===== src/rtl/serial_bit_tx.sv =====
// -----------------------------------------------------------------------------
// serial_bit_tx
//   Bit-serial frame transmitter. One parallel word is accepted per
//   tx_valid/tx_ready handshake. It is sent as a frame on tx_out:
//   a start bit (0), DATA_WIDTH data bits LSB first, and a stop bit (1).
//   Each bit is held for CLKS_PER_BIT clocks.
//
//   Optional feature (macro SERIAL_BIT_TX_PARITY_EN):
//     An even-parity bit (the XOR of the word) is sent between the last
//     data bit and the stop bit. It also lasts CLKS_PER_BIT clocks.
//
// Parameters
//   DATA_WIDTH    word width in bits (>=1)
//   CLKS_PER_BIT  clocks per serial bit (>=1)
//
// Ports
//   clk       rising-edge clock
//   reset     synchronous active-high reset
//   tx_data   word to send, sampled only at the handshake
//   tx_valid  upstream has a word
//   tx_ready  block can accept a word this cycle (state-decoded)
//   tx_out    registered serial line, idles high
//   busy      frame in progress
//   done      one-cycle pulse in the first idle cycle after a frame
// -----------------------------------------------------------------------------
module serial_bit_tx #(
  parameter int DATA_WIDTH   = 8,
  parameter int CLKS_PER_BIT = 4
) (
  input  logic                  clk,
  input  logic                  reset,
  input  logic [DATA_WIDTH-1:0] tx_data,
  input  logic                  tx_valid,
  output logic                  tx_ready,
  output logic                  tx_out,
  output logic                  busy,
  output logic                  done
);

  localparam int CNT_W = (CLKS_PER_BIT > 1) ? $clog2(CLKS_PER_BIT) : 1;
  localparam int IDX_W = (DATA_WIDTH > 1) ? $clog2(DATA_WIDTH) : 1;
  localparam logic [CNT_W-1:0] CNT_LAST = CNT_W'(CLKS_PER_BIT - 1);
  localparam logic [IDX_W-1:0] IDX_LAST = IDX_W'(DATA_WIDTH - 1);

`ifdef SERIAL_BIT_TX_PARITY_EN
  typedef enum logic [2:0] {
    IDLE   = 3'd0,
    START  = 3'd1,
    DATA   = 3'd2,
    STOP   = 3'd3,
    PARITY = 3'd4
  } state_t;

  // Even parity of a word: XOR of all its bits.
  function automatic logic even_parity(input logic [DATA_WIDTH-1:0] word);
    return ^word;
  endfunction
`else
  typedef enum logic [2:0] {
    IDLE  = 3'd0,
    START = 3'd1,
    DATA  = 3'd2,
    STOP  = 3'd3
  } state_t;
`endif

  state_t                  state_r, state_s;
  logic [CNT_W-1:0]        clk_cnt_r, clk_cnt_s;
  logic [IDX_W-1:0]        bit_idx_r, bit_idx_s;
  logic [DATA_WIDTH-1:0]   shift_r, shift_s, shifted_s;
  logic                    tx_out_r, tx_out_s;
  logic                    done_r, done_s;
  logic                    bit_end_s;
`ifdef SERIAL_BIT_TX_PARITY_EN
  // The shift register is consumed while sending, so parity is kept separately.
  logic                    parity_r, parity_s;
`endif

  assign bit_end_s = (clk_cnt_r == CNT_LAST);
  assign shifted_s = shift_r >> 1;

  assign tx_ready = (state_r == IDLE) && !reset;
  assign busy     = (state_r != IDLE);
  assign tx_out   = tx_out_r;
  assign done     = done_r;

  // Next-state, counters and next line value. tx_out is computed for the
  // next state so that the line changes in the same cycle as the state.
  always_comb begin
    state_s   = state_r;
    clk_cnt_s = clk_cnt_r;
    bit_idx_s = bit_idx_r;
    shift_s   = shift_r;
    tx_out_s  = 1'b1;
    done_s    = 1'b0;
`ifdef SERIAL_BIT_TX_PARITY_EN
    parity_s  = parity_r;
`endif
    case (state_r)
      IDLE: begin
        if (tx_valid) begin
          state_s   = START;
          clk_cnt_s = '0;
          bit_idx_s = '0;
          shift_s   = tx_data;
          tx_out_s  = 1'b0;
`ifdef SERIAL_BIT_TX_PARITY_EN
          parity_s  = even_parity(tx_data);
`endif
        end else begin
          tx_out_s = 1'b1;
        end
      end
      START: begin
        if (bit_end_s) begin
          state_s   = DATA;
          clk_cnt_s = '0;
          tx_out_s  = shift_r[0];
        end else begin
          clk_cnt_s = clk_cnt_r + CNT_W'(1);
          tx_out_s  = 1'b0;
        end
      end
      DATA: begin
        if (bit_end_s) begin
          clk_cnt_s = '0;
          if (bit_idx_r == IDX_LAST) begin
`ifdef SERIAL_BIT_TX_PARITY_EN
            state_s  = PARITY;
            tx_out_s = parity_r;
`else
            state_s  = STOP;
            tx_out_s = 1'b1;
`endif
          end else begin
            bit_idx_s = bit_idx_r + IDX_W'(1);
            shift_s   = shifted_s;
            tx_out_s  = shifted_s[0];
          end
        end else begin
          clk_cnt_s = clk_cnt_r + CNT_W'(1);
          tx_out_s  = shift_r[0];
        end
      end
`ifdef SERIAL_BIT_TX_PARITY_EN
      PARITY: begin
        if (bit_end_s) begin
          state_s   = STOP;
          clk_cnt_s = '0;
          tx_out_s  = 1'b1;
        end else begin
          clk_cnt_s = clk_cnt_r + CNT_W'(1);
          tx_out_s  = parity_r;
        end
      end
`endif
      STOP: begin
        if (bit_end_s) begin
          state_s   = IDLE;
          clk_cnt_s = '0;
          done_s    = 1'b1;
        end else begin
          clk_cnt_s = clk_cnt_r + CNT_W'(1);
        end
        tx_out_s = 1'b1;
      end
      default: begin
        // Unused encodings fall back to a clean idle line.
        state_s   = IDLE;
        clk_cnt_s = '0;
        bit_idx_s = '0;
        tx_out_s  = 1'b1;
      end
    endcase
  end

  // State and datapath registers with synchronous reset.
  always_ff @(posedge clk) begin
    if (reset) begin
      state_r   <= IDLE;
      clk_cnt_r <= '0;
      bit_idx_r <= '0;
      shift_r   <= '0;
      tx_out_r  <= 1'b1;
      done_r    <= 1'b0;
`ifdef SERIAL_BIT_TX_PARITY_EN
      parity_r  <= 1'b0;
`endif
    end else begin
      state_r   <= state_s;
      clk_cnt_r <= clk_cnt_s;
      bit_idx_r <= bit_idx_s;
      shift_r   <= shift_s;
      tx_out_r  <= tx_out_s;
      done_r    <= done_s;
`ifdef SERIAL_BIT_TX_PARITY_EN
      parity_r  <= parity_s;
`endif
    end
  end

endmodule


===== config.mk =====
export PLATFORM = asap7
export DESIGN_NAME = serial_bit_tx
export DESIGN_NICKNAME = d
export VERILOG_FILES = /design/src/rtl/serial_bit_tx.sv
export SDC_FILE = /design/constraint.sdc
export NUM_CORES = 1
export LEC_CHECK = 0
export BUFFER_PORTS_ARGS = -buffer_cell BUFx2_ASAP7_75t_R
export CORE_MARGIN = 1
export CORE_UTILIZATION = 55
export CORNER = BC
export CTS_BUF_LIST = BUFx16f_ASAP7_75t_R
export DETAILED_ROUTE_END_ITERATION = 8
export PLACE_DENSITY = 0.78
export SLEW_MARGIN = 30
export SYNTH_ARGS = -nofsm -noshare
export SYNTH_HDL_FRONTEND = slang
export SYNTH_SLANG_ARGS = --single-unit

===== constraint.sdc =====
# times in ps, capacitances in fF
create_clock -name clk -period 230 [get_ports clk]
set_input_delay 11.5 -clock clk [delete_from_list [all_inputs] [get_ports clk]]
set_output_delay 11.5 -clock clk [all_outputs]
set_load 3 [all_outputs]

-- Word level (Yosys, flattened, before mapping)
Cells that the tools add are included.
- flip-flop bits (word level): 18
- output and inout port bits: 4
- word-level logic and storage cells: 55
- $add $sub $neg: 2
- equality and inequality tests: 11
- multiplexer cells: 23
- bitwise operators: 2
- reductions and logical operators: 11
- operator list (cell ; count):
    $mux 3 ; 8
    $mux 8 ; 3
    $pmux 8 s2 ; 1
    $ne 2x2->1 const B ; 6
    $pmux 3 s4 ; 1
    $pmux 3 s3 ; 1
    $reduce_and 4->1 ; 2
    $eq 3x2->1 const B ; 2
    $mux 1 ; 5
    $reduce_and 5->1 ; 1
    $mux 2 ; 2
    $pmux 2 s2 ; 1
    $reduce_or 2->1 ; 2
    $add 3x1->3 const B ; 1
    $eq 3x1->1 const B ; 1
    $eq 3x3->1 const B ; 1
    $logic_not 3->1 ; 1
    $pmux 1 s3 ; 1
    $reduce_bool 3->1 ; 1
    $reduce_or 3->1 ; 1
    $add 2x1->2 const B ; 1
    $eq 2x2->1 const B ; 1
    $not 1->1 ; 2
    $reduce_bool 2->1 ; 1
    other kinds (2) ; 2

-- Depth between registers and ports, before layout
Gate-level depths: netlist (run 1).
- word-level depth: 4
- depth in mapped cells: 6
- mapped depth without buffers: 4

-- Least setup slack after synthesis (run 1)
Ideal clock, no wire load.
- path type: reg2reg
- start: register state_r[0]
- end: register shift_r[0]
- library setup time: 15.2 ps
- arrival: 159.0 ps
- required time: 214.8 ps
- setup slack: 55.8 ps
- stages on the path, launching flop included: 6
- path buffers: 1
- period minus slack after synthesis: 174.2 ps
- cell sequence: DFFHQNx1 INVx1 BUFx2 NOR3x1 NOR2x1 OA211x2
- cells in the longest elaborated chain, start to end: 3
- RTL lines (item ; RTL line ; text):
    start, declared ; 67 ; state_t state_r, state_s;
    start signal, assigned ; 190 ; state_r <= state_s;
    $eq 3x2->1 or $logic_not 3->1 (tied branches) ; 99 ; case (state_r)
    $ne 2x2->1 (no source line) or $reduce_bool 2->1 (tied branches) ; n/a ;
    $reduce_and 4->1 (no source line) ; n/a ;
    end signal, assigned ; 193 ; shift_r <= shift_s;
    end, declared ; 70 ; logic [DATA_WIDTH-1:0] shift_r, shift_s, shifted_s;
Several ways; a longest one is shown, not always the timed one.
A chain may end at the register's enable or synchronous reset.

-- Worst setup path in the final report (run 1)
- start: register state_r[1]
- end: register shift_r[1]
Same word-level chain as after synthesis.

==> metrics.txt, run 1 <==
run status=completed; Clock transition at path regs=8 ps; sequential share of the synthesized area=36.60%; die area=48.47 um2; crit end category=flip-flop; slew margin rel.=80.72%; die width=6.962 um; CP Data Required Time=248 ps; Worst-Skew Late Latency=28 ps; CP Data Arrival Time=208 ps; Internal=0.2601 mW; hpwl dp=178.1 um; Area contributors post-synth=DFFHQNx1, OA211x2, OA21x2; worst min path class=in -> reg; drt total wl=251 um; Post-Route Setup TNS=0 ps; Primary FF master, synth=DFFHQNx1; CTS sink count=17; P&R area growth vs syn=19.80%; clock period minus final worst setup slack=189.2 ps; RSZ-0062 raised after global routing=no; leakage=9.799 nW; wire per inst=1.540 um; Gates resized, CTS repair=0; CTS buffer count=3; post-synthesis cell area=13.55 um2; crit path kind=reg -> reg; Initial Util=56.72%; Pre-antenna DRT Iters=2; Ys Warns=1; Die Y=6.962 um; hold path start=tx_valid; r2r worst-path depth=4; R2R setup slack=41 ps; critical path cell sequence=OR3x1 -> AO21x1 -> NOR2x1 -> OA211x2; clock share of power=50.5%; ys async rst share=0%; RR Endpoint=shift_r[1]$_SDFFE_PP0P_; IO Count=15; CTS tree=done; Detail Route Antenna Nets=0; most frequent cells after synthesis=INVx1, DFFHQNx1, OA211x2; largest net degree at the start of global routing=15; Worst Tran Pin Value=61.69 ps; CP max stage delay=52 ps; M2 Usage GRT=13.65%; busiest grt layer=M3; Max Cap Viol=0; Synth Register Bits=17; CTS H-tree depth=1; Switching Share=21.71%; Mapped Cells=113; Syn Area/Cell=0.1199 um2; Critical Path Source=state_r[1]$_SDFFE_PP0P_; CORE AREA=23.88 um2; Setup Skew=1.337 ps; gr usage total=6.696%; row cnt=18; number of vias per cell=6.301; crit share post-route=82.26%; GP Congestion=0.5175; share of cells above drive strength 1=37.80%; count leader, synth=INVx1; Clock Path Buffers=2; Inst Count DP=158; M3 Usage GRT=13.84%; grt ovf=0; CP Buf/Inv Count=0; Slew Viols, Final=0; IO Port Bufs=14; startpoint types=flip-flop; first-pass GRT wire length=429 um; worst-path maximum fanout=11; fin cells=163; Final Setup Violations=0; final net count=139; M4 usage in global routing=2.466%; Root Driver=BUFx16f; initial drt markers=20; Top Family by Delay on Critical Path=compound AO/OA/AOI/OAI gates; dominant cell type by area after synthesis=DFFHQNx1; sw power=0.07214 mW; f_max=5285 MHz; Gate power share=12.6%; Worst Hold Path EP=clk_cnt_r[0]$_SDFFE_PP0P_; Post-CTS Setup Repair Bufs=0; slowest CP cell=DFFHQNx1; count of cell types in the netlist=21; DR vias=1027; Critical R2R Launch=state_r[1]$_SDFFE_PP0P_; vias in the first global route=1019; sequential power share=36.9%; Hold-fix buffers, CTS=1; share of the synthesized area in the top cell type=36.60%; VDD IR-drop max=10340 uV; Pwr Density=20480 mW/mm2; Post-Syn Nets=124; Inserted Diodes=0; worst hold path depth=3; number of remaining DRC errors=0; final hold viol count=0
==> worst max-delay path by stage <==
stage                               to  slack [ps]  depth (start not counted)
2_1_floorplan  shift_r[0]$_SDFFE_PP0P_          56                          5
5_1_grt        shift_r[3]$_SDFFE_PP0P_          36                          4
3_3_place_gp   shift_r[3]$_SDFFE_PP0P_          43                          4
4_1_cts        shift_r[0]$_SDFFE_PP0P_          43                          4
3_5_place_dp   shift_r[1]$_SDFFE_PP0P_          40                          4
6_report       shift_r[1]$_SDFFE_PP0P_          41                          4
==> power by group through the flow <==
| stage | sequential, mW | clock [mW] | combinational [mW] |
|---|---|---|---|
| 2_1_floorplan | 0.125 | 0 | 0.0342 |
| 3_3_place_gp | 0.125 | 0 | 0.0407 |
| 3_5_place_dp | 0.125 | 0 | 0.0409 |
| 4_1_cts | 0.123 | 0.168 | 0.0416 |
| 5_1_grt | 0.123 | 0.172 | 0.0433 |
| 6_report | 0.123 | 0.168 | 0.0418 |
==> cell families after synthesis <==
| logic type | count (synthesis) | synth area share (%) |
|---|---|---|
| compound gates | 30 | 24.54 |
| flops | 17 | 36.60 |
| buf+inv | 26 | 10.98 |
| simple gates | 39 | 26.70 |
| xor+xnor | 1 | 1.184 |
==> through the flow <==
step	hold slack (ps)	area, um2	setup slack, ps	power (mW)	utilization, %
final	8.551	16.23	40.79	0.3323	67.95
after global routing	8.279	16.23	35.68	0.3379	67.95
after CTS	8.700	16.23	42.87	0.3319	67.95
after detailed placement	28.67	15.13	40.25	0.1657	63.37
after global placement	27.75	15.13	43.09	0.1653	63.37
after floorplan	18.86	13.54	55.80	0.1590	-
==> layout make-up <==
class                           instances  area [um2]
Fill cell                             135       7.655
Timing Repair Buffer                   17       1.268
Clock inverter                          1     0.05832
Tap cell                               36       1.050
Multi-Input combinational cell         70       7.100
Inverter                               19      0.8311
Sequential cell                        17       4.957
Clock buffer                            3      0.9623
==> flip-flops by register name, indices dropped and copies added (netlist names) <==
register / count
done: 1
shift_r: 8
tx_out: 1
state_r: 2
clk_cnt_r: 2
bit_idx_r: 3
==> per-layer routing <==
| layer | part of all wire [%] | wire (um) | vias up |
|---|---|---|---|
| M1 | - | - | 417 |
| M2 | 39 | 97 | 538 |
| M3 | 49 | 124 | 57 |
| M4 | 7.6 | 19 | 15 |
| M5 | 3.6 | 9 | 0 |
| M6 | 0 | 0 | 0 |
| M7 | 0 | 0 | - |
==> placed cells by master, fill, tap and decap left out <==
cell      count
AOI21x1       1
OA21x2        9
NAND2x1       3
OR4x1         7
AND2x2        4
OA211x2      10
INVx1        19
DFFHQNx1     17
XNOR2x2       1
OR3x1         8
OR5x1         1
BUFx3         2
BUFx16f       3
BUFx2        15
NOR2x1        3
INVx2         1
AO22x1        1
OR2x2         3
NOR3x1        1
AND3x1        9
OAI21x1       4
AOI211x1      1
AO21x1        4
==> worst register-to-register path, stage by stage (launching register included) <==
cell and delay [ps]:
DFFHQNx1 52, OR3x1 30, AO21x1 38, NOR2x1 32
OA211x2 28
(Power assumes the default switching activity.)
==> inputs of run 2 (changes only) <==
Settings changed: CORE_UTILIZATION 55 to 50, PLACE_DENSITY 0.78 to 0.75.
Clock period 230 ps to 160 ps, I/O delays scaled along.
==> metrics.txt, run 2 (synthesis gave the netlist of run 1 again) <==
run status=complete, but fails checks; failing checks=negative setup slack; crit share post-route=100.5% (+18 points); crit end category=flip-flop; post-route cell area=18.33 um2 (+13%); number of remaining DRC errors=0 (unchanged); Root Driver=BUFx16f; IO Count=15 (unchanged); wire per inst=1.628 um (+5.7%); fin util=73.51% (+5.6 points); crit path kind=reg -> reg; f_max=6222 MHz (+18%); Pwr Density=26890 mW/mm2 (+31%); Detail Route Antenna Nets=0 (unchanged); most frequent cells in the layout=INVx1, DFFHQNx1, BUFx2, BUFx3, OA211x2; row cnt=18 (unchanged); final hold viol count=0 (unchanged); Max Cap Viol=0 (unchanged); commonest non-fill, non-tap cell in the layout=INVx1; Worst-Skew Late Latency=28 ps (about the same); grt ovf=0 (unchanged); hpwl dp=198.7 um (+12%); die area=51.90 um2 (+7.1%); CTS H-tree depth=1 (unchanged); worst min path class=in -> reg; DR vias=1176 (+15%); clock period minus final worst setup slack=160.7 ps (-28.48 ps); P&R area growth vs syn=35.31%; share of cells above drive strength 1=48.61% (+11 points); Pre-antenna DRT Iters=2 (unchanged); Die Y=7.204 um (+3.5%); PnR worst setup slack=-0.7296 ps (-41.52 ps); Slew Viols, Final=0 (unchanged); Initial Util=54.33% (-2.4 points); max reg flops=8 (unchanged); slew margin rel.=86.04% (+5.3 points); worst hold slack=5.234 ps (-3.317 ps); drt total wl=293 um (+17%); CP Data Arrival Time=184 ps (-24 ps); largest net degree at the start of global routing=15 (unchanged); Placed Area=16.29 um2 (+7.6%); CORE AREA=24.93 um2 (+4.4%); Clock Path Buffers=2 (unchanged); worst-path maximum fanout=11 (unchanged); final net count=156 (+12%); Biggest register=shift_r; Final Setup Violations=2 (+2); Worst Tran Pin Value=44.68 ps (-17.01 ps); top flop regs=shift_r: 8 flops, bit_idx_r: 3 flops; RSZ-0062 raised after global routing=yes; VDD IR-drop max=15490 uV (+50%); GP Congestion=0.4863 (-6.0%); Clock transition at path regs=8 ps (about the same); vias in the first global route=1097 (+7.7%); Inserted Diodes=0 (unchanged); Setup Skew=1.360 ps (+0.02266 ps); CTS buffer count=3 (unchanged); IO Port Bufs=14 (unchanged); die width=7.204 um (+3.5%); number of vias per cell=6.533 (+3.7%); CP Data Required Time=183 ps (-65 ps); CTS sink count=17 (unchanged); first-pass GRT wire length=456 um (+6.3%); startpoint types=flip-flop; gr usage total=6.931% (+0.23 points); CTS tree=done; initial drt markers=31 (+55%); leakage=11.98 nW (+22%)
## run 2: cell count changes in the layout (fill, tap and decap cells not counted), sizes merged
| cell | before | now |
|---|---|---|
| NOR3 | 1 | 2 |
| AO21 | 4 | 5 |
| BUF | 20 | 35 |
## run 2: where the power goes
| group | internal (mW) | switching (mW) | total, mW |
|---|---|---|---|
| combinational | 0.0379 | 0.0367 | 0.0745 |
| sequential | 0.172 | 0.00351 | 0.175 |
| clock | 0.173 | 0.0700 | 0.243 |
| total | 0.383 | 0.110 | 0.493 |
## run 2: path summary, 6_finish.rpt
kind / startpoint / to / slack, ps / depth (start not counted)
worst max-delay path: state_r[0]$_SDFFE_PP0P_ / shift_r[3]$_SDFFE_PP0P_ / -0.7 / 5
worst min-delay path: tx_valid / clk_cnt_r[0]$_SDFFE_PP0P_ / 5 / 3
worst max register to register: state_r[0]$_SDFFE_PP0P_ / shift_r[3]$_SDFFE_PP0P_ / -0.7 / 5
worst min register to register: shift_r[0]$_SDFFE_PP0P_ / tx_out$_SDFF_PP1_ / 46 / 2
## run 2: worst max-delay path, stage by stage (launching register included)
cell,delay [ps]
DFFHQNx1,39
INVx1,16
BUFx3,25
NOR3x2,17
OR4x1,29
OA211x2,26
## run 2: repair_timing
action,4_1_cts,5_1_grt
gates resized for setup,3,6
hold endpoints to repair,2,0
hold buffers,1,0
endpoints found under the setup margin,11,9
cloned,1,1
setup buffers,0,4
pin swaps,1,3
## run 2: layout make-up
cell class	count	area, um2
multi-input cells	72	7.757
fillers	118	6.605
flip-flops and latches	17	4.957
repair buffers	32	2.697
well taps	36	1.050
clock buffers	3	0.9623
inverters	19	0.8456
clock inverters	1	0.05832
## run 2: per-stage QoR
stage | setup WS [ps] | TNS [ps] | instances | power (mW)
6_report | -0.7296 | -1.213 | 180 | 0.4929
3_3_place_gp | -12.14 | -95.21 | 169 | 0.2449
5_1_grt | -4.439 | -25.52 | 180 | 0.5024
3_5_place_dp | -16.08 | -137.1 | 169 | 0.2456
2_1_floorplan | -10.10 | -65.82 | 113 | 0.2293
4_1_cts | -0.8091 | -1.125 | 175 | 0.4894
## run 2: routing by layer
layer | up-vias | routed length [um] | share of wire (%) | track usage (%)
M7 | - | 0 | 0 | 0
M3 | 66 | 148 | 51 | 14.37
M5 | 0 | 10 | 3.4 | 2.178
M1 | 454 | - | - | -
M6 | 0 | 0 | 0 | 0
M4 | 17 | 23 | 7.8 | 2.541
M2 | 639 | 110 | 38 | 14.66
==> inputs of run 3 (changes only) <==
Settings changed: ABC_AREA from default to 1, CORE_UTILIZATION 50 to 49, CTS_BUF_LIST BUFx16f_ASAP7_75t_R to BUFx8_ASAP7_75t_R, PLACE_DENSITY 0.75 to 0.73.
==> metrics.txt, run 3 <==
run status=completed; CP Buf/Inv Count=2 (unchanged); M4 wire len=16 um (-30%); Synth Register Bits=17 (unchanged); Ys Warns=1 (unchanged); CORE AREA=33.37 um2 (+34%); largest net degree at the start of global routing=12 (-3); most frequent cells after synthesis=NAND3x1, OAI21x1, DFFHQNx1, INVx1, NAND2x1; crit path kind=reg -> reg; Slew Viols, Final=0 (unchanged); DR vias=1216 (+3.4%); Detail Route Antenna Nets=0 (unchanged); Post-Syn Nets=146 (+18%); share of the synthesized area in the top cell type=28.50% (-8.1 points); Switching Share=29.00% (+6.7 points); share of cells above drive strength 1=31.33% (-17 points); CTS tree=done; top flop regs=shift_r: 8 flops, bit_idx_r: 3 flops; row cnt=21 (+3); Gate power share=21.7% (+6.6 points); max reg flops=8 (unchanged); Top Family by Delay on Critical Path=simple AND/OR/NAND/NOR gates; Levels on crit path=7 (+2); final net count=178 (+14%); grt ovf=0 (unchanged); fillers=177 (+50%); die area=63.33 um2 (+22%); P&R area growth vs syn=24.39%; Final Setup Violations=0 (-2); Die Y=7.958 um (+10%); Max Cap Viol=0 (unchanged); f_max=6371 MHz (+2.4%); CP Data Required Time=185 ps (+2 ps); worst min path class=in -> reg; Primary FF master, synth=DFFHQNx1; number of vias per cell=5.846 (-11%); crit share post-route=98.11% (-2.3 points); fin util=64.83% (-8.7 points); r2r worst-path depth=7 (+2); wire per inst=1.510 um (-7.3%); Internal=0.2892 mW (-24%); CTS H-tree depth=1 (unchanged); clock period minus final worst setup slack=157.0 ps (-3.759 ps); Critical Path Most Common Cell=NAND2x1; Syn Area/Cell=0.1288 um2 (+7.5%); number of remaining DRC errors=0 (unchanged); Clock transition at path regs=12 ps (+4 ps); initial drt markers=7 (-77%); Inserted Diodes=0 (unchanged); Clock Path Buffers=2 (unchanged); Initial Util=52.12% (-2.2 points); dominant cell type by area after synthesis=DFFHQNx1; R2R setup slack=3 ps (+4 ps); sw power=0.1181 mW (+7.3%); slew margin rel.=84.29% (-1.7 points); CP Data Arrival Time=182 ps (-2 ps); worst-path maximum fanout=11 (unchanged); GP Congestion=0.4609 (-5.2%); M3 wire length=164 um (+11%); worst hold slack=1.982 ps (-3.252 ps); crit end category=flip-flop; drt total wl=314 um (+7.2%); M2 wire length=121 um (+10%); first-pass GRT wire length=490 um (+7.5%); CTS buffer count=3 (unchanged); RSZ-0062 raised after global routing=yes; count of cell types in the netlist=21 (unchanged); Root Driver=BUFx8; Post-CTS Setup Repair Bufs=0 (unchanged); startpoint types=flip-flop; final hold viol count=0 (unchanged); hpwl dp=234.6 um (+18%); slowest CP cell=DFFHQNx1; commonest non-fill, non-tap cell in the layout=OAI21x1; Worst Tran Pin Value=50.28 ps (+5.594 ps); vias in the first global route=1208 (+10%); Setup Skew=1.492 ps (+0.1323 ps); die width=7.958 um (+10%); post-synthesis cell area=17.39 um2 (+28%); VDD IR-drop max=12760 uV (-18%); Biggest register=shift_r; Pwr Density=18830 mW/mm2 (-30%); gr usage total=6.295% (-0.64 points); Area contributors post-synth=DFFHQNx1, NAND3x1, OAI21x1; sequential share of the synthesized area=28.50% (-8.1 points); IO Port Bufs=14 (unchanged); max layer used=M5; clock share of power=35.8% (-14 points); Setup WS pre-CTS=2.130 ps (+18.21 ps); sequential power share=42.5% (+6.9 points); Worst-Skew Late Latency=34 ps (+6 ps); critical path cell sequence=BUFx6f -> INVx3 -> NOR2x2 -> NAND2x1 -> NAND2x1 -> NAND3x1 -> AOI21x1; CP max stage delay=39 ps (about the same); IO Count=15 (unchanged); ys async rst share=0% (unchanged); PnR worst setup slack=3.030 ps (+3.759 ps); Mapped Cells=135 (+19%); CTS sink count=17 (unchanged); worst hold path depth=4 (+1); Pre-antenna DRT Iters=2 (unchanged); leakage=13.55 nW (+13%)
## run 3: worst reg2reg max path: cells and delay by family (launching register included)
| family | cells | stage delay [ps] |
|---|---|---|
| buffers and inverters | 2 | 31 |
| AO/OA/AOI/OAI | 1 | 10 |
| AND/OR/NAND/NOR | 4 | 69 |
| flip-flops | 1 | 39 |
## run 3: final timing paths
check / from / to
worst max register to register: state_r[0]$_SDFFE_PP0P_ / shift_r[2]$_SDFFE_PP0P_
worst max-delay path: state_r[0]$_SDFFE_PP0P_ / shift_r[2]$_SDFFE_PP0P_
worst min register to register: bit_idx_r[2]$_SDFFE_PP0P_ / bit_idx_r[2]$_SDFFE_PP0P_
worst min-delay path: tx_data[7] / shift_r[7]$_SDFFE_PP0P_
## run 3: area by class of cell
class	instances	area (um2)	share of cell area, %
Multi-Input combinational cell	93	11.12	51.41
Sequential cell	17	4.957	22.91
Timing Repair Buffer	32	2.726	12.60
Tap cell	42	1.225	5.660
Inverter	20	1.021	4.717
Clock buffer	3	0.5249	2.426
Clock inverter	1	0.05832	0.2695
## run 3: logic make-up (layout without fill, tap and decap cells)
logic type	count (synthesis)	in the layout	synth area share, %
DFF	17	17	28.50
buffers and inverters	27	56	9.640
AOI/OAI and AO/OA	41	41	27.07
and+or+nand+nor	50	52	34.79
## run 3: repair_timing
| action | 4_1_cts | 5_1_grt |
|---|---|---|
| hold endpoints to repair | 7 | 0 |
| gates resized for setup | 0 | 2 |
| setup endpoints to repair | 0 | 10 |
| hold buffers | 3 | 0 |
## run 3: routing by layer
| layer | vias to the layer above | GRT usage, % |
|---|---|---|
| M7 | - | 0 |
| M6 | 0 | 0 |
| M5 | 0 | 2.479 |
| M4 | 15 | 1.503 |
| M3 | 41 | 13.92 |
| M2 | 655 | 12.55 |
| M1 | 505 | - |
## run 3: through the flow
step           std cells  area [um2]  setup TNS [ps]  total power, mW
6_report             208       21.64               0           0.4073
5_1_grt              208       21.64          -11.14           0.4163
4_1_cts              206       21.27               0           0.4056
3_5_place_dp         199       20.47               0           0.2615
3_3_place_gp         199       20.47               0           0.2602
2_1_floorplan        135       17.39               0           0.2441
## run 3: power by group through the flow
stage | Clock, mW | Sequential [mW] | Combinational (mW)
2_1_floorplan | 0 | 0.178 | 0.0657
3_3_place_gp | 0 | 0.178 | 0.0824
4_1_cts | 0.147 | 0.173 | 0.0853
5_1_grt | 0.151 | 0.174 | 0.0921
3_5_place_dp | 0 | 0.178 | 0.0835
6_report | 0.146 | 0.173 | 0.0882
